File: src/rtl/mp3_ram_fetch_arbiter.sv
// Arbitrates the single-port sample RAM between host bus accesses and MP3
// playback prefetch, which fills a small word FIFO feeding the descrambler.
module mp3_ram_fetch_arbiter #(
    parameter int ADDR_WIDTH = 24,
    parameter int FIFO_DEPTH = 4,
    parameter int LOW_WATER  = 1
) (
    input  logic                  clk,
    input  logic                  reset,
    input  logic                  enable,
    input  logic                  hostReq,
    input  logic                  hostWrite,
    input  logic [ADDR_WIDTH-1:0] hostAddr,
    input  logic [15:0]           hostWData,
    output logic [15:0]           hostRData,
    output logic                  hostAck,
    output logic                  ramReq,
    output logic                  ramWrite,
    output logic [ADDR_WIDTH-1:0] ramAddr,
    output logic [15:0]           ramWData,
    input  logic [15:0]           ramRData,
    input  logic                  ramAck,
    output logic                  feederReady,
    input  logic                  feederAddrWrite,
    input  logic [ADDR_WIDTH-1:0] feederAddrWData,
    output logic [ADDR_WIDTH-1:0] feederAddr,
    output logic [15:0]           wordOut,
    output logic                  wordReady,
    input  logic                  wordAck
);

    localparam int PTR_WIDTH = $clog2(FIFO_DEPTH);
    localparam int CNT_WIDTH = PTR_WIDTH + 1;
    localparam logic [CNT_WIDTH-1:0] FULL_COUNT = CNT_WIDTH'(FIFO_DEPTH);
    localparam logic [CNT_WIDTH-1:0] LOW_COUNT  = CNT_WIDTH'(LOW_WATER);

    typedef enum logic [1:0] {
        IDLE,
        HOST,
        MP3
    } state_t;

    state_t state, next_state;

    logic [15:0]          fifo_mem [FIFO_DEPTH];
    logic [PTR_WIDTH-1:0] head, tail;
    logic [CNT_WIDTH-1:0] count;

    logic seek, push, pop, mp3_want, host_want, grant_host, grant_mp3;

    assign feederReady = (state != MP3);
    assign seek        = feederAddrWrite & feederReady;
    assign push        = (state == MP3) & ramAck;
    assign pop         = wordAck & (count != '0);
    assign mp3_want    = enable & (count != FULL_COUNT) & ~feederAddrWrite;
    // hostReq is still high during the hostAck cycle; that must not re-grant
    assign host_want   = hostReq & ~hostAck;

    assign wordReady = (count != '0);
    assign wordOut   = wordReady ? fifo_mem[head] : '0;

    always_ff @(posedge clk or posedge reset) begin
        if (reset) state <= IDLE;
        else       state <= next_state;
    end

    always_comb begin
        next_state = state;
        grant_host = 1'b0;
        grant_mp3  = 1'b0;
        case (state)
            IDLE: begin
                if (host_want && (!mp3_want || count > LOW_COUNT)) begin
                    grant_host = 1'b1;
                    next_state = HOST;
                end else if (mp3_want) begin
                    grant_mp3  = 1'b1;
                    next_state = MP3;
                end
            end
            HOST: if (ramAck) next_state = IDLE;
            MP3:  if (ramAck) next_state = IDLE;
            default: next_state = IDLE;
        endcase
    end

    always_ff @(posedge clk or posedge reset) begin
        if (reset) begin
            ramReq   <= 1'b0;
            ramWrite <= 1'b0;
            ramAddr  <= '0;
            ramWData <= '0;
        end else if (grant_host) begin
            ramReq   <= 1'b1;
            ramWrite <= hostWrite;
            ramAddr  <= hostAddr;
            ramWData <= hostWData;
        end else if (grant_mp3) begin
            ramReq   <= 1'b1;
            ramWrite <= 1'b0;
            ramAddr  <= feederAddr;
        end else if (state != IDLE && ramAck) begin
            ramReq   <= 1'b0;
            ramWrite <= 1'b0;
        end
    end

    always_ff @(posedge clk or posedge reset) begin
        if (reset) begin
            hostAck   <= 1'b0;
            hostRData <= '0;
        end else begin
            hostAck <= (state == HOST) && ramAck;
            if (state == HOST && ramAck && !ramWrite) hostRData <= ramRData;
        end
    end

    always_ff @(posedge clk or posedge reset) begin
        if (reset)     feederAddr <= '0;
        else if (seek) feederAddr <= feederAddrWData;
        else if (push) feederAddr <= feederAddr + 1'b1;
    end

    // A seek flushes the FIFO and wins over any pop in the same cycle
    always_ff @(posedge clk or posedge reset) begin
        if (reset) begin
            head  <= '0;
            tail  <= '0;
            count <= '0;
        end else if (seek) begin
            head  <= '0;
            tail  <= '0;
            count <= '0;
        end else begin
            if (push) tail <= tail + 1'b1;
            if (pop)  head <= head + 1'b1;
            case ({push, pop})
                2'b10:   count <= count + 1'b1;
                2'b01:   count <= count - 1'b1;
                default: count <= count;
            endcase
        end
    end

    always_ff @(posedge clk) begin
        if (push) fifo_mem[tail] <= ramRData;
    end

endmodule

File: config.mk
export PLATFORM = asap7
export DESIGN_NAME = mp3_ram_fetch_arbiter
export DESIGN_NICKNAME = d
export VERILOG_FILES = /design/src/rtl/mp3_ram_fetch_arbiter.sv
export SDC_FILE = /design/constraint.sdc
export NUM_CORES = 1
export LEC_CHECK = 0
export BUFFER_PORTS_ARGS = -buffer_cell BUFx2_ASAP7_75t_R
export CORE_AREA = 2 2 17.2 17.4
export CORNER = TC
export DETAILED_ROUTE_END_ITERATION = 8
export DIE_AREA = 0 0 19.2 19.4
export GPL_ROUTABILITY_DRIVEN = 0
export PLACE_DENSITY = 0.77
export SLEW_MARGIN = 15
export SYNTH_ARGS = -nofsm -noshare
export SYNTH_HDL_FRONTEND = slang
export SYNTH_SLANG_ARGS = --single-unit
export TNS_END_PERCENT = 30
File: constraint.sdc
# times in ps, capacitances in fF
create_clock -name clk -period 310 [get_ports clk]
set_input_delay 46.5 -clock clk [delete_from_list [all_inputs] [get_ports clk]]
set_output_delay 46.5 -clock clk [all_outputs]
set_load 3 [all_outputs]
File: asap7_excerpts/config.mk
# From asap7/config.mk (excerpt)
# The design's config.mk overrides what is set with ?=.
export DONT_USE_CELLS          = *x1p*_ASAP7* *xp*_ASAP7*
export DONT_USE_CELLS          += SDF* ICG*
export MIN_ROUTING_LAYER       ?= M2
export MIN_CLK_ROUTING_LAYER   ?= M4
export MAX_ROUTING_LAYER       ?= M7
File: asap7_excerpts/tech.lef
# From asap7/lef/asap7_tech_1x_201209.lef (excerpt)
LAYER M1
  TYPE ROUTING ;
  DIRECTION VERTICAL ;
  PITCH 0.036 ;
  WIDTH 0.018 ;
END M1
LAYER M2
  TYPE ROUTING ;
  DIRECTION HORIZONTAL ;
  WIDTH 0.018 ;
  PITCH 0.045 0.036 ;
END M2
LAYER M3
  TYPE ROUTING ;
  DIRECTION VERTICAL ;
  PITCH 0.036 ;
  WIDTH 0.018 ;
END M3
LAYER M4
  TYPE ROUTING ;
  DIRECTION HORIZONTAL ;
  PITCH 0.048 ;
  WIDTH 0.024 ;
END M4
LAYER M5
  TYPE ROUTING ;
  DIRECTION VERTICAL ;
  PITCH 0.048 ;
  WIDTH 0.024 ;
END M5
LAYER M6
  TYPE ROUTING ;
  DIRECTION HORIZONTAL ;
  PITCH 0.064 ;
  WIDTH 0.032 ;
END M6
LAYER M7
  TYPE ROUTING ;
  DIRECTION VERTICAL ;
  PITCH 0.064 ;
  WIDTH 0.032 ;
  TYPE ROUTING ;
  DIRECTION VERTICAL ;
END M7
# From asap7/lef/asap7sc7p5t_28_R_1x_220121a.lef (excerpt)
SITE asap7sc7p5t
  CLASS CORE ;
  SIZE 0.054 BY 0.270 ;
END asap7sc7p5t
File: asap7_excerpts/setRC.tcl
# From asap7/setRC.tcl (excerpt)
# kohm/um and fF/um, for estimates until the routed wires are extracted.
set_layer_rc -layer M2 -resistance 4.62311E-02 -capacitance 1.84542E-01
set_layer_rc -layer M3 -resistance 3.63251E-02 -capacitance 1.53955E-01
set_layer_rc -layer M4 -resistance 2.03083E-02 -capacitance 1.89434E-01
set_layer_rc -layer M5 -resistance 1.93005E-02 -capacitance 1.71593E-01
set_layer_rc -layer M6 -resistance 1.18619E-02 -capacitance 1.76146E-01
set_layer_rc -layer M7 -resistance 1.25311E-02 -capacitance 1.47030E-01
set_wire_rc -signal -resistance 3.23151E-02 -capacitance 1.73323E-01
set_wire_rc -clock -resistance 5.13971E-02 -capacitance 1.44549E-01
File: asap7_excerpts/cells.lib
/* Parts of the Liberty data used for synthesis and timing (excerpt, values as in the source). It
   holds, for a selection of cell families, the type with the most total area after synthesis (run
   1). Some cells of the worst setup path after layout (run 1) are included. Delay tables are given
   for some arcs of that path. Of an arc's conditions, only those that set its delay on the path are
   kept. Further tables are examples, with their first few index points only. Units and nominal
   conditions, the same in each file, are given once. Everything else is left out. */
/* asap7/lib/NLDM/asap7sc7p5t_INVBUF_RVT_TT_nldm_220122.lib.gz */
library (asap7sc7p5t_INVBUF_RVT_TT_nldm_211120) {
  delay_model : table_lookup;
  capacitive_load_unit (1,ff);
  leakage_power_unit : "1pW";
  time_unit : "1ps";
  voltage_unit : "1V";
  input_threshold_pct_fall : 50;
  input_threshold_pct_rise : 50;
  nom_temperature : 25;
  nom_voltage : 0.7;
  output_threshold_pct_fall : 50;
  output_threshold_pct_rise : 50;
  slew_lower_threshold_pct_fall : 10;
  slew_lower_threshold_pct_rise : 10;
  slew_upper_threshold_pct_fall : 90;
  slew_upper_threshold_pct_rise : 90;
  operating_conditions (PVT_0P7V_25C) {
    process : 1;
    temperature : 25;
    voltage : 0.7;
  }
  lu_table_template (delay_template_7x7_x1) {
    variable_1 : input_net_transition;
    variable_2 : total_output_net_capacitance;
  }
  cell (BUFx6f_ASAP7_75t_R) {
    area : 0.1458;
    pin (Y) {
      direction : output;
      function : "A";
      timing () {
        related_pin : "A";
        timing_sense : positive_unate;
        timing_type : combinational;
        cell_rise (delay_template_7x7_x1) {
          index_1 ("5, 10, 20, 40, 80, 160, 320");
          index_2 ("2.88, 5.76, 11.52, 23.04, 46.08, 92.16, 184.32");
          values ( \
            "14.6889, 17.1104, 21.3629, 29.3102, 44.8283, 75.684, 137.297", \
            "16.4199, 18.8364, 23.095, 31.0416, 46.5694, 77.4367, 139.047", \
            "19.7255, 22.1322, 26.3731, 34.3126, 49.7557, 80.5637, 142.182", \
            "24.7103, 27.1907, 31.4782, 39.4574, 54.9336, 85.8037, 147.427", \
            "31.5073, 34.1041, 38.4662, 46.4557, 61.9693, 92.7839, 154.335", \
            "40.4254, 43.3018, 47.886, 55.9021, 71.342, 102.21, 164.215", \
            "51.7087, 55.0676, 60.1395, 68.4044, 83.7605, 114.497, 176.085" \
          );
        }
      }
    }
    pin (A) {
      direction : input;
      capacitance : 1.20287;
      rise_capacitance : 1.20169;
      fall_capacitance : 1.20287;
    }
  }
}
/* asap7/lib/NLDM/asap7sc7p5t_OA_RVT_TT_nldm_211120.lib.gz */
library (asap7sc7p5t_OA_RVT_TT_nldm_211120) {
  lu_table_template (delay_template_7x7_x1) {
    variable_1 : input_net_transition;
    variable_2 : total_output_net_capacitance;
  }
  cell (OA211x2_ASAP7_75t_R) {
    area : 0.11664;
    pin (Y) {
      direction : output;
      function : "(A1 * B * C) + (A2 * B * C)";
      timing () {
        related_pin : "B";
        timing_sense : positive_unate;
        timing_type : combinational;
        when : "(A1 * A2 * C)";
        cell_fall (delay_template_7x7_x1) {
          index_1 ("5, 10, 20, 40, 80, 160, 320");
          index_2 ("1.44, 2.88, 5.76, 11.52, 23.04, 46.08, 92.16");
          values ( \
            "35.09, 39.0991, 45.5272, 56.2338, 75.6081, 113.393, 188.486", \
            "36.8354, 40.8781, 47.2683, 57.9714, 77.4708, 115.231, 190.341", \
            "40.1358, 44.159, 50.5925, 61.3056, 80.8182, 118.601, 193.693", \
            "47.7278, 51.6978, 58.1822, 68.9126, 88.4301, 126.244, 201.343", \
            "61.6576, 65.7377, 72.195, 82.9658, 102.491, 140.269, 215.308", \
            "82.877, 87.5061, 94.5731, 105.796, 125.486, 163.275, 238.28", \
            "113.474, 118.779, 126.622, 138.773, 158.961, 196.839, 271.905" \
          );
        }
      }
    }
    pin (A1) {
      direction : input;
      capacitance : 0.488092;
      rise_capacitance : 0.483123;
      fall_capacitance : 0.488092;
    }
    pin (A2) {
      direction : input;
      capacitance : 0.516908;
      rise_capacitance : 0.516651;
      fall_capacitance : 0.516908;
    }
    pin (B) {
      direction : input;
      capacitance : 0.393812;
      rise_capacitance : 0.393812;
      fall_capacitance : 0.387549;
    }
    pin (C) {
      direction : input;
      capacitance : 0.404454;
      rise_capacitance : 0.404454;
      fall_capacitance : 0.395856;
    }
  }
  cell (OA21x2_ASAP7_75t_R) {
    area : 0.10206;
    leakage_power () {
      value : 177.822;
    }
    pin (Y) {
      direction : output;
      function : "(A1 * B) + (A2 * B)";
    }
    pin (A1) {
      direction : input;
      capacitance : 0.554684;
      rise_capacitance : 0.547145;
      fall_capacitance : 0.554684;
    }
    pin (A2) {
      direction : input;
      capacitance : 0.584891;
      rise_capacitance : 0.583924;
      fall_capacitance : 0.584891;
    }
    pin (B) {
      direction : input;
      capacitance : 0.572654;
      rise_capacitance : 0.572654;
      fall_capacitance : 0.565111;
    }
  }
}
/* asap7/lib/NLDM/asap7sc7p5t_SEQ_RVT_TT_nldm_220123.lib */
library (asap7sc7p5t_SEQ_RVT_TT_nldm_220123) {
  power_lut_template (passive_power_template_7x1) {
    variable_1 : input_transition_time;
  }
  cell (DFFASRHQNx1_ASAP7_75t_R) {
    area : 0.37908;
    leakage_power () {
      value : 288.555;
    }
    pin (QN) {
      direction : output;
      function : "IQN";
    }
    pin (CLK) {
      direction : input;
      capacitance : 0.462899;
      rise_capacitance : 0.462899;
      fall_capacitance : 0.461096;
      internal_power () {
        when : "(!D * !RESETN * !SETN * !QN)";
        rise_power (passive_power_template_7x1) {
          index_1 ("5, 10, 20");
          values ( \
            "0.267014, 0.264108, 0.259228" \
          );
        }
      }
    }
    pin (D) {
      direction : input;
      capacitance : 0.561679;
      rise_capacitance : 0.561679;
      fall_capacitance : 0.558755;
    }
    pin (RESETN) {
      direction : input;
      capacitance : 0.73979;
      rise_capacitance : 0.73979;
      fall_capacitance : 0.737324;
    }
    pin (SETN) {
      direction : input;
      capacitance : 1.07945;
      rise_capacitance : 1.07724;
      fall_capacitance : 1.07945;
    }
    ff (IQN,IQNN) {
      clear : "!SETN";
      clocked_on : "CLK";
      next_state : "!D";
      preset : "!RESETN";
    }
  }
}
/* asap7/lib/NLDM/asap7sc7p5t_SIMPLE_RVT_TT_nldm_211120.lib.gz */
library (asap7sc7p5t_SIMPLE_RVT_TT_nldm_211120) {
  lu_table_template (delay_template_7x7_x1) {
    variable_1 : input_net_transition;
    variable_2 : total_output_net_capacitance;
  }
  cell (NAND2x1_ASAP7_75t_R) {
    area : 0.08748;
    leakage_power () {
      value : 91.2355;
    }
    pin (Y) {
      direction : output;
      function : "(!A) + (!B)";
      timing () {
        related_pin : "A";
        timing_sense : negative_unate;
        timing_type : combinational;
        cell_fall (delay_template_7x7_x1) {
          index_1 ("5, 10, 20, 40, 80, 160, 320");
          index_2 ("0.72, 1.44, 2.88, 5.76, 11.52, 23.04, 46.08");
          values ( \
            "7.47976, 9.5856, 13.7298, 21.9732, 38.4309, 71.3278, 137.124", \
            "8.81233, 10.9406, 15.108, 23.3538, 39.8414, 72.7334, 138.525", \
            "10.6367, 13.1409, 17.5877, 25.8649, 42.3261, 75.2554, 141.041", \
            "13.2224, 16.3091, 21.5071, 30.6774, 47.2905, 80.2345, 145.816", \
            "16.2852, 20.5129, 27.1652, 38.1793, 56.6533, 89.7456, 155.222", \
            "19.0939, 25.0875, 34.4201, 48.9438, 71.4605, 108.493, 174.931", \
            "19.7212, 28.5903, 42.0332, 62.3251, 92.2146, 137.981, 212.166" \
          );
        }
      }
    }
    pin (A) {
      direction : input;
      capacitance : 0.990183;
      rise_capacitance : 0.990183;
      fall_capacitance : 0.953971;
    }
    pin (B) {
      direction : input;
      capacitance : 0.990331;
      rise_capacitance : 0.988843;
      fall_capacitance : 0.990331;
    }
  }
}
# Cells and area after synthesis (run 1), for the excerpt's cell types
# synth_cell_usage
cell_type,n,total_area_um2
DFFASRHQNx1,92,34.875
OA21x2,117,11.941
NAND2x1,109,9.535
OA211x2,35,4.082
other types (28),500,53.261
total,853,113.695

# Worst setup path after layout (run 1), arc by arc
# Loads are pin plus wire capacitance. Wire resistance can move a delay away from a plain table lookup.
# layout_path_start
path_type,flip-flop to output port
launch_clock_arrival_ps,82.9
# layout_arcs
cell_type,pins,edge_in_out,wire_delay_in_ps,input_transition_ps,fanout,load_cap_fF,cell_delay_ps
DFFASRHQNx1,CLK -> QN,rise -> rise,0.0,15.3,1,1.33,59.1
BUFx6f,A -> Y,rise -> rise,0.1,25.1,6,15.34,29.4
BUFx12f,A -> Y,rise -> rise,2.0,29.2,8,12.58,24.9
NAND2x1,A -> Y,rise -> fall,1.2,16.3,1,0.50,9.2
OA211x2,B -> Y,fall -> fall,0.0,11.8,1,0.67,35.3
OA21x2,A2 -> Y,fall -> fall,0.0,12.8,1,1.89,26.9
BUFx6f,A -> Y,fall -> fall,0.3,13.1,1,3.42,19.0
# layout_path_end
arrival_ps,291.0
required_time_ps,263.5
path_slack_ps,-27.5

==> results of run 1 <==
## Yosys cell counts
cell / count / share of area, %
AO21x1: 70 / 5.4
OR3x2: 2 / 0.18
OR3x1: 16 / 1.2
OR4x1: 5 / 0.45
OA21x2: 117 / 11
NOR3x1: 3 / 0.42
TIEHIx1: 1 / 0.038
OA211x2: 35 / 3.6
OR2x4: 1 / 0.10
AO32x1: 20 / 2.1
BUFx2: 54 / 3.5
OR2x2: 5 / 0.38
NAND3x1: 1 / 0.14
OR5x1: 3 / 0.31
OA31x2: 1 / 0.19
AND4x1: 4 / 0.36
XOR2x2: 1 / 0.14
BUFx3: 1 / 0.077
OAI22x1: 1 / 0.13
NAND2x1: 109 / 8.4
XNOR2x2: 2 / 0.28
OR4x2: 1 / 0.10
AND3x1: 10 / 0.77
DFFHQNx1: 64 / 16
DFFASRHQNx1: 92 / 31
AO33x2: 2 / 0.26
AO221x1: 27 / 3.5
INVx1: 159 / 6.1
AND2x2: 7 / 0.54
NOR2x1: 8 / 0.62
OAI21x1: 30 / 3.1
AO222x2: 1 / 0.15
## metrics by stage
| stage | utilization, % | setup TNS, ps | power [W] | worst slack [ps] | instances |
|---|---|---|---|---|---|
| floorplan | - | 0 | 0.00237 | 7.12 | 944 |
| global placement | 58.9 | 0 | 0.00277 | 27.5 | 1230 |
| detailed placement | 58.9 | 0 | 0.00279 | 17.6 | 1230 |
| CTS | 65.2 | -434 | 0.00350 | -28.2 | 1343 |
| global route | 65.9 | -598 | 0.00361 | -38.7 | 1362 |
| finish | 65.9 | -417 | 0.00349 | -27.5 | 1362 |
## cell families after synthesis
group / synth area share [%]
xor gates and xnor gates: 0.423
and+or+nand+nor: 14.0
other: 0.0385
buffers and inverters: 9.66
AOI/OAI and AO/OA: 28.8
DFF: 47.1
## per-layer routing
layer | up-vias | GRT usage, %
M5 | 0 | 3.14
M3 | 704 | 17.7
M7 | - | 0
M4 | 125 | 2.92
M2 | 5027 | 21.1
M6 | 0 | 0
M1 | 3536 | -
## critical path: cells and delay by family (launching register included)
family,cells,cell delay (ps)
and+or+nand+nor,1,9
DFF,1,59
AOI/OAI and AO/OA,2,62
buffers and inverters,3,73
## registers in the layout (all words and copies together), names as in the netlist
signal,cells
fifo_mem,64
feederAddr,24
ramAddr,24
hostRData,16
ramWData,16
count,3
head,2
state,2
tail,2
hostAck,1
ramReq,1
ramWrite,1
## worst paths after layout
kind,startpoint,to
setup reg to reg,state[0]$_DFFE_PP0P_,feederAddr[23]$_DFFE_PP0P_
min in group asynchronous,reset,ramWData[0]$_DFFE_PP0P_
max in group asynchronous,reset,ramAddr[16]$_DFFE_PP0P_
hold / removal,hostAddr[10],ramAddr[10]$_DFFE_PP0P_
hold reg to reg,ramAddr[15]$_DFFE_PP0P_,ramAddr[15]$_DFFE_PP0P_
setup / recovery,head[1]$_DFFE_PP0P_,wordOut[5]
## report_power, final
part | switching [W] | internal [W]
logic | 0.000855 | 0.000870
clock network | 0.000237 | 0.000352
registers | 0.000177 | 0.00100
total | 0.00127 | 0.00222
## timing repair
item,in CTS,in global routing
pin swaps,9,11
gates cloned,6,0
setup buffers,3,0
endpoints found under the setup margin,17,18
hold buffers,73,19
endpoints found under the hold margin,147,19
gates resized for setup,62,3
## final cells by class
cell class	instances	area (um2)	share of cell area, %
flip-flops and latches	156	53.5	35.5
multi-input cells	482	49.5	32.9
repair buffers	330	27.6	18.4
inverters	159	7.00	4.65
clock buffers	23	5.03	3.34
tie cells	92	4.02	2.67
well taps	112	3.27	2.17
clock inverters	8	0.627	0.416
==> reports/metrics.yaml, run 1 <==
status:
  run_status: "complete, but fails checks"
  violations: "setup timing"
final_layout:
  area_delta_synth_final_pct: 32.5
  layout_commonest_cell: "BUFx2"
  final_cell_mix: "BUFx2, INVx1, OA21x2, NAND2x1"
  fill_cells: 1195
  drive_gt1_share_pct: 43.4
  final_area_um2: 151
  final_nets: 1326
  diodes: 0
timing:
  hold_ws_ps: 2.72
  finalCritPeriodShare_pct: 109
  finClkSkew_ps: 6.69
  finalWorstSetupSlack_ps: -27.5
  fin_crit_ps: 338
  setup_viol: 17
  maxSlewHeadroom_pct: 56.7
  max_freq_ghz: 2.96
  grt_setup_unrepaired: "yes"
  drv_slew: 0
  timing.final.hold_violations: 0
  worst-slew-pin-transition_ps: 138
drt:
  finalWirelength_um: 2930
  wl_per_cell_um: 2.15
  ant_nets: 0
  drt-vias-per-instance: 6.90
  dr_wl_m4_um: 332
  wl_m2_um: 1080
  topRoutingLayerUsed: "M5"
  routed-via-count: 9392
  route.m3.wl_um: 1380
  drt_iter0_drc: 183
  route.detailed.drc: 0
  dr.pass1.iters: 4
synth:
  yosys_warnings: 1
  ys_ff_latch: 156
  seq_area_frac_synth_pct: 47.1
  syn_inst: 853
  ys_types: 32
  synth_area_um2: 114
  avgSynthCellArea_um2: 0.133
cts:
  cts_sinks: 156
  path_clk_slew_ps: 18
  cts_tree: "done"
  clock_path_buffers: 2
  clockRootBuffer: "BUFx4"
  h-tree-depth: 4
  cts_buffers: 17
  clk_latency_ps: 85
global_route:
  grt_max_degree: 44
  overflow: 0
  grt_pass1_vias: 8217
  grt_pass1_wl_um: 4440
  gr-usage-all-layers_pct: 9.15
power:
  ir_drop_v: 0.00619
  power.density_nw_per_um2: 23200
  p_leak_nw: 121
min_path:
  worstHoldPathType: "primary input to flop"
  worst_hold_path.num_cells: 4
setup_path:
  arrival_ps: 291
  path_max_fanout: 8
  crit_top_cell: "BUFx6f"
  worstSetupStartpointType: "flop"
  reg2reg_slack_ps: 15
  endpoint_kind: "primary output"
  slowest_stage: "DFFASRHQNx1"
  path_cells: "BUFx6f -> BUFx12f -> NAND2x1 -> OA211x2 -> OA21x2 -> BUFx6f"
  slowest_delay_ps: 59
  crit_required_ps: 264
  reg2regPathDepth: 6
  path_class: "flop to primary output"
floorplanning:
  start_util_pct: 49.7
  num_rows: 56
  io_pins: 189
  die_h_um: 19.4
  die_w_um: 19.2
  core-area_um2: 229
  dieArea_um2: 372
placement:
  numPortBuffers: 188
  dpl.hpwl_um: 2000
  placed_area_um2: 135
flow_run:
  cap_violations: 0
Note: power is estimated with default switching activity, not from simulation.
==> run 2, diff against run 1 <==
--- a/config.mk
+++ b/config.mk
@@ -9,4 +9,5 @@
 export CORE_AREA = 2 2 17.2 17.4
 export CORNER = TC
+export CTS_CLUSTER_SIZE = 16
 export DETAILED_ROUTE_END_ITERATION = 8
 export DIE_AREA = 0 0 19.2 19.4
==> constraint.sdc (replaced) <==
# times in ps, capacitances in fF
create_clock -name clk -period 310 [get_ports clk]
set_input_delay 62 -clock clk [delete_from_list [all_inputs] [get_ports clk]]
set_output_delay 62 -clock clk [all_outputs]
set_load 3 [all_outputs]
==> run 2 against run 1 <==
Against the previous run: the flow still finishes with violations (setup timing); combinational power fell by 3%; global-route usage down 0.31 points; sequential power about the same.
==> reports/metrics.yaml, run 2 (synthesis results as in run 1) <==
placement:
  dpl_worst_slack_ps: 12.1
  numPortBuffers: 188
  dpl.hpwl_um: 2030
timing:
  grt_setup_unrepaired: "yes"
  tns_ps: -638
  fin_crit_ps: 352
  setup_viol: 16
  worst-slew-pin-transition_ps: 145
  hold_ws_ps: 4.39
  finalCritPeriodShare_pct: 114
  maxSlewHeadroom_pct: 54.7
  finalWorstSetupSlack_ps: -42.4
  drv_slew: 0
  max_freq_ghz: 2.84
  timing.final.hold_violations: 0
  finClkSkew_ps: 5.52
cts:
  cts_buffers: 17
  cts_sinks: 156
  clockRootBuffer: "BUFx4"
  clock_path_buffers: 2
  cts_tree: "done"
  path_clk_slew_ps: 16
  h-tree-depth: 4
  clk_latency_ps: 84
final_layout:
  final_nets: 1252
  top_register: "fifo_mem"
  largest_reg_flops: 64
  fill_cells: 1212
  layout_commonest_cell: "BUFx2"
  reg_top3: "fifo_mem: 64 flops, feederAddr: 24 flops, ramAddr: 24 flops"
  multiInputGateArea_um2: 49.3
  diodes: 0
  drive_gt1_share_pct: 39.8
  area_delta_synth_final_pct: 26.2
  seq_area_um2: 53.5
  final_cell_mix: "BUFx2, INVx1, OA21x2, NAND2x1"
setup_path:
  path_max_fanout: 24
  endpoint_kind: "primary output"
  worstSetupStartpointType: "flop"
  reg2reg_slack_ps: 12
  crit_required_ps: 248
  path_class: "flop to primary output"
  arrival_ps: 290
drt:
  wl_per_cell_um: 2.16
  wl_m2_um: 1030
  dr.pass1.iters: 4
  route.m3.wl_um: 1300
  finalWirelength_um: 2790
  ant_nets: 0
  drt_iter0_drc: 210
  drt-vias-per-instance: 6.93
  routed-via-count: 8927
  dr_wl_m4_um: 313
  route.detailed.drc: 0
status:
  violations: "setup timing"
  run_status: "complete, but fails checks"
global_route:
  grt_pass1_vias: 7927
  overflow: 0
  gr-usage-all-layers_pct: 8.84
  grt_max_degree: 44
  grt_pass1_wl_um: 4270
floorplanning:
  core-area_um2: 229
  die_w_um: 19.2
  io_pins: 189
  num_rows: 56
  dieArea_um2: 372
  die_h_um: 19.4
  start_util_pct: 49.7
min_path:
  worstHoldPathType: "primary input to flop"
power:
  p_leak_nw: 111
  power.density_nw_per_um2: 23400
  ir_drop_v: 0.00732
flow_run:
  cap_violations: 0
==> run 2: cell types whose count changed in the layout (fill, tap and decap cells not counted), moves of 2 or more <==
cell,before,now
BUFx24,3,0
BUFx2,266,199
BUFx3,34,32
BUFx12f,5,3
BUFx6f,26,24
==> run 2: what timing repair did <==
action                                 in CTS  in global routing
endpoints found under the hold margin      20                  4
setup buffers                               4                  0
resized for setup                          41                  7
pin swaps                                   1                  3
setup endpoints to repair                  18                 18
hold buffers                               18                  4
cloned                                      2                  0
==> run 2: path summary, 6_finish.rpt <==
path,start,end,cells after the start
max,head[1]$_DFFE_PP0P_,wordOut[5],6
min,hostWrite,ramWrite$_DFFE_PP0P_,2
max reg2reg,feederAddr[3]$_DFFE_PP0P_,feederAddr[21]$_DFFE_PP0P_,5
min reg2reg,ramAddr[13]$_DFFE_PP0P_,ramAddr[13]$_DFFE_PP0P_,1
max in group asynchronous,reset,feederAddr[15]$_DFFE_PP0P_,4
min in group asynchronous,reset,ramWData[2]$_DFFE_PP0P_,3
==> run 2: layout make-up <==
class / count / area share (%)
Clock buffer: 23 / 2.85
Clock inverter: 9 / 0.539
Inverter: 159 / 4.88
Multi-Input combinational cell: 482 / 34.4
Sequential cell: 156 / 37.3
Tap cell: 112 / 2.28
Tie cell: 92 / 2.80
Timing Repair Buffer: 256 / 15.0
==> run 2: through the flow <==
stage | util (%) | power, W | instance area, um2 | std cells
6_report | 62.8 | 0.00336 | 143 | 1289
4_1_cts | 62.5 | 0.00337 | 143 | 1285
3_5_place_dp | 58.9 | 0.00279 | 135 | 1229
2_1_floorplan | - | 0.00237 | 118 | 944
5_1_grt | 62.8 | 0.00348 | 143 | 1289
3_3_place_gp | 58.9 | 0.00277 | 135 | 1229
==> run 2: power by group <==
part           total, W  switching, W  internal (W)
Sequential      0.00118      0.000179       0.00100
Clock          0.000513      0.000235      0.000278
Combinational   0.00167      0.000833      0.000834
Total           0.00336       0.00125       0.00211
==> run 2: per-layer routing <==
| metal | vias up | part of all wire, % | global-route usage [%] |
|---|---|---|---|
| M5 | 4 | 4.9 | 3.08 |
| M6 | 0 | 0.18 | 0 |
| M2 | 4778 | 37 | 20.5 |
| M4 | 129 | 11 | 3.15 |
| M3 | 626 | 47 | 16.8 |
| M1 | 3390 | - | - |
| M7 | - | 0 | 0 |
==> run 2: worst max-delay path, cell delays in order (launching register included) <==
cell         delay [ps]
DFFASRHQNx1          63
BUFx6f               26
BUFx12f              22
NAND2x2              10
OA211x2              35
OA21x2               25
BUFx6f               18
==> run 3, diff against run 2 <==
- RECOVER_POWER: default -> 25
==> run 3 against run 2 <==
Against the previous run: the flow finishes with violations (slew limit, setup timing); combinational power barely moved; wire length rose by 0.11%; register-to-register slack barely moved; global-route usage did not move; sequential power barely moved; critical path depth did not move; non-clock buffer count did not move; maximum frequency rose by 0.26%; power barely moved; flip-flop and latch count did not move; critical path type unchanged; largest cell class unchanged; largest power group unchanged; highest routed layer unchanged.
==> reports/metrics.yaml, run 3 (synthesis results as in run 1) <==
setup_path:
  slowest_delay_ps: 63
  arrival_ps: 289
  setup.worst_path.end: "wordOut[8]"
  reg2reg_slack_ps: 13
  path_cells: "BUFx6f -> BUFx12f -> NAND2x1 -> OA211x2 -> OA21x2 -> BUFx6f"
  crit_top_cell: "BUFx6f"
  endpoint_kind: "primary output"
  timing.rr.end: "feederAddr[21]$_DFFE_PP0P_"
  worstSetupStartpointType: "flop"
  crit_start: "head[1]$_DFFE_PP0P_"
  r2r-start: "feederAddr[3]$_DFFE_PP0P_"
  slowest_stage: "DFFASRHQNx1"
  path_class: "flop to primary output"
  crit_required_ps: 248
  reg2regPathDepth: 5
  path_max_fanout: 12
drt:
  ant_nets: 0
  routed-via-count: 8905
  finalWirelength_um: 2790
  dr.pass1.iters: 4
  drt_iter0_drc: 211
  drt-vias-per-instance: 6.91
  wl_per_cell_um: 2.17
  route.detailed.drc: 0
placement:
  numPortBuffers: 188
  placed_cells: 1229
  placed_area_um2: 135
  dpl_worst_slack_ps: 12.1
  dpl.hpwl_um: 2030
timing:
  maxSlewHeadroom_pct: -2.51
  worst-slew-pin-transition_ps: 328
  fin_crit_ps: 351
  grt_setup_unrepaired: "yes"
  max_freq_ghz: 2.85
  timing.final.hold_violations: 0
  finClkSkew_ps: 5.33
  drv_slew: 36
  finalWorstSetupSlack_ps: -41.5
  setup_viol: 16
  finalCritPeriodShare_pct: 113
cts:
  path_clk_slew_ps: 16
  clockRootBuffer: "BUFx4"
  cts_tree: "done"
  clk_latency_ps: 84
  h-tree-depth: 4
  clock_path_buffers: 2
  cts_sinks: 156
  cts_buffers: 17
global_route:
  overflow: 0
  gr-usage-all-layers_pct: 8.84
  grt_pass1_wl_um: 4270
  grt_max_degree: 44
  grt_pass1_vias: 7927
power:
  ir_drop_v: 0.00732
  p_leak_nw: 111
  power.density_nw_per_um2: 23400
floorplanning:
  io_pins: 189
  core-area_um2: 229
  dieArea_um2: 372
  start_util_pct: 49.7
  die_h_um: 19.4
  die_w_um: 19.2
  num_rows: 56
final_layout:
  seq_area_um2: 53.5
  layout_commonest_cell: "BUFx2"
  largest_reg_flops: 64
  drive_gt1_share_pct: 39.7
  top_register: "fifo_mem"
  final_cell_mix: "BUFx2, INVx1, OA21x2, NAND2x1"
  instances_no_fill: 1289
  final_nets: 1252
  fill_cells: 1214
  reg_top3: "fifo_mem: 64 flops, feederAddr: 24 flops, ramAddr: 24 flops"
  multiInputGateArea_um2: 49.3
  final_area_um2: 143
  diodes: 0
  area_delta_synth_final_pct: 26.1
status:
  run_status: "complete, but fails checks"
  violations: "slew limit, setup timing"
flow_run:
  cap_violations: 0
min_path:
  worstHoldPathType: "primary input to flop"
==> run 3: area by class of cell <==
cell class                      count  share of cell area [%]
Sequential cell                   156                    37.3
Multi-Input combinational cell    482                    34.4
Timing Repair Buffer              256                    14.9
Inverter                          159                    4.86
Clock buffer                       23                    2.85
Tie cell                           92                    2.81
Tap cell                          112                    2.28
Clock inverter                      9                   0.539
==> run 3: per-layer routing <==
metal	wire [um]	share of wire, %	GRT usage (%)
M2	1030	37	20.5
M3	1300	47	16.8
M4	316	11	3.15
M5	134	4.8	3.08
M6	3	0.11	0
M7	0	0	0
==> run 3: critical path, delay by kind of cell (launching register included) <==
family | cells | cell delay (ps)
DFF | 1 | 63
and+or+nand+nor | 1 | 11
AOI/OAI and AO/OA | 2 | 62
buffers and inverters | 3 | 66
==> run 3: stage by stage <==
| step | util, % | TNS, ps | hold slack [ps] | power [W] |
|---|---|---|---|---|
| after global placement | 58.9 | 0 | 56.3 | 0.00277 |
| after global routing | 62.7 | -809 | 0.0462 | 0.00348 |
| final | 62.7 | -626 | 5.23 | 0.00336 |
| after floorplan | - | 0 | 54.8 | 0.00237 |
| after CTS | 62.5 | -667 | 0.961 | 0.00337 |
| after detailed placement | 58.9 | 0 | 56.8 | 0.00279 |
==> run 3: worst min path at each step <==
| stage | from | end | depth (start not counted) |
|---|---|---|---|
| 2_1_floorplan | ramAddr[10]$_DFFE_PP0P_ | ramAddr[10]$_DFFE_PP0P_ | 1 |
| 3_3_place_gp | ramAddr[2]$_DFFE_PP0P_ | ramAddr[2]$_DFFE_PP0P_ | 1 |
| 3_5_place_dp | ramAddr[14]$_DFFE_PP0P_ | ramAddr[14]$_DFFE_PP0P_ | 1 |
| 4_1_cts | feederAddrWData[19] | feederAddr[19]$_DFFE_PP0P_ | 2 |
| 5_1_grt | hostWrite | ramWrite$_DFFE_PP0P_ | 2 |
| 6_report | hostWrite | ramWrite$_DFFE_PP0P_ | 2 |
==> run 3: repair_timing <==
action,4_1_cts,5_1_grt
pin swaps,1,3
hold endpoints to repair,20,4
setup buffers,4,0
hold buffers,18,4
cloned,2,0
setup endpoints to repair,18,18
resized for setup,41,7
==> run 3: where the power goes <==
group / switching [W] / internal (W) / total [W]
Clock: 0.000235 / 0.000278 / 0.000514
Sequential: 0.000179 / 0.00100 / 0.00118
Combinational: 0.000832 / 0.000833 / 0.00167
Total: 0.00125 / 0.00211 / 0.00336
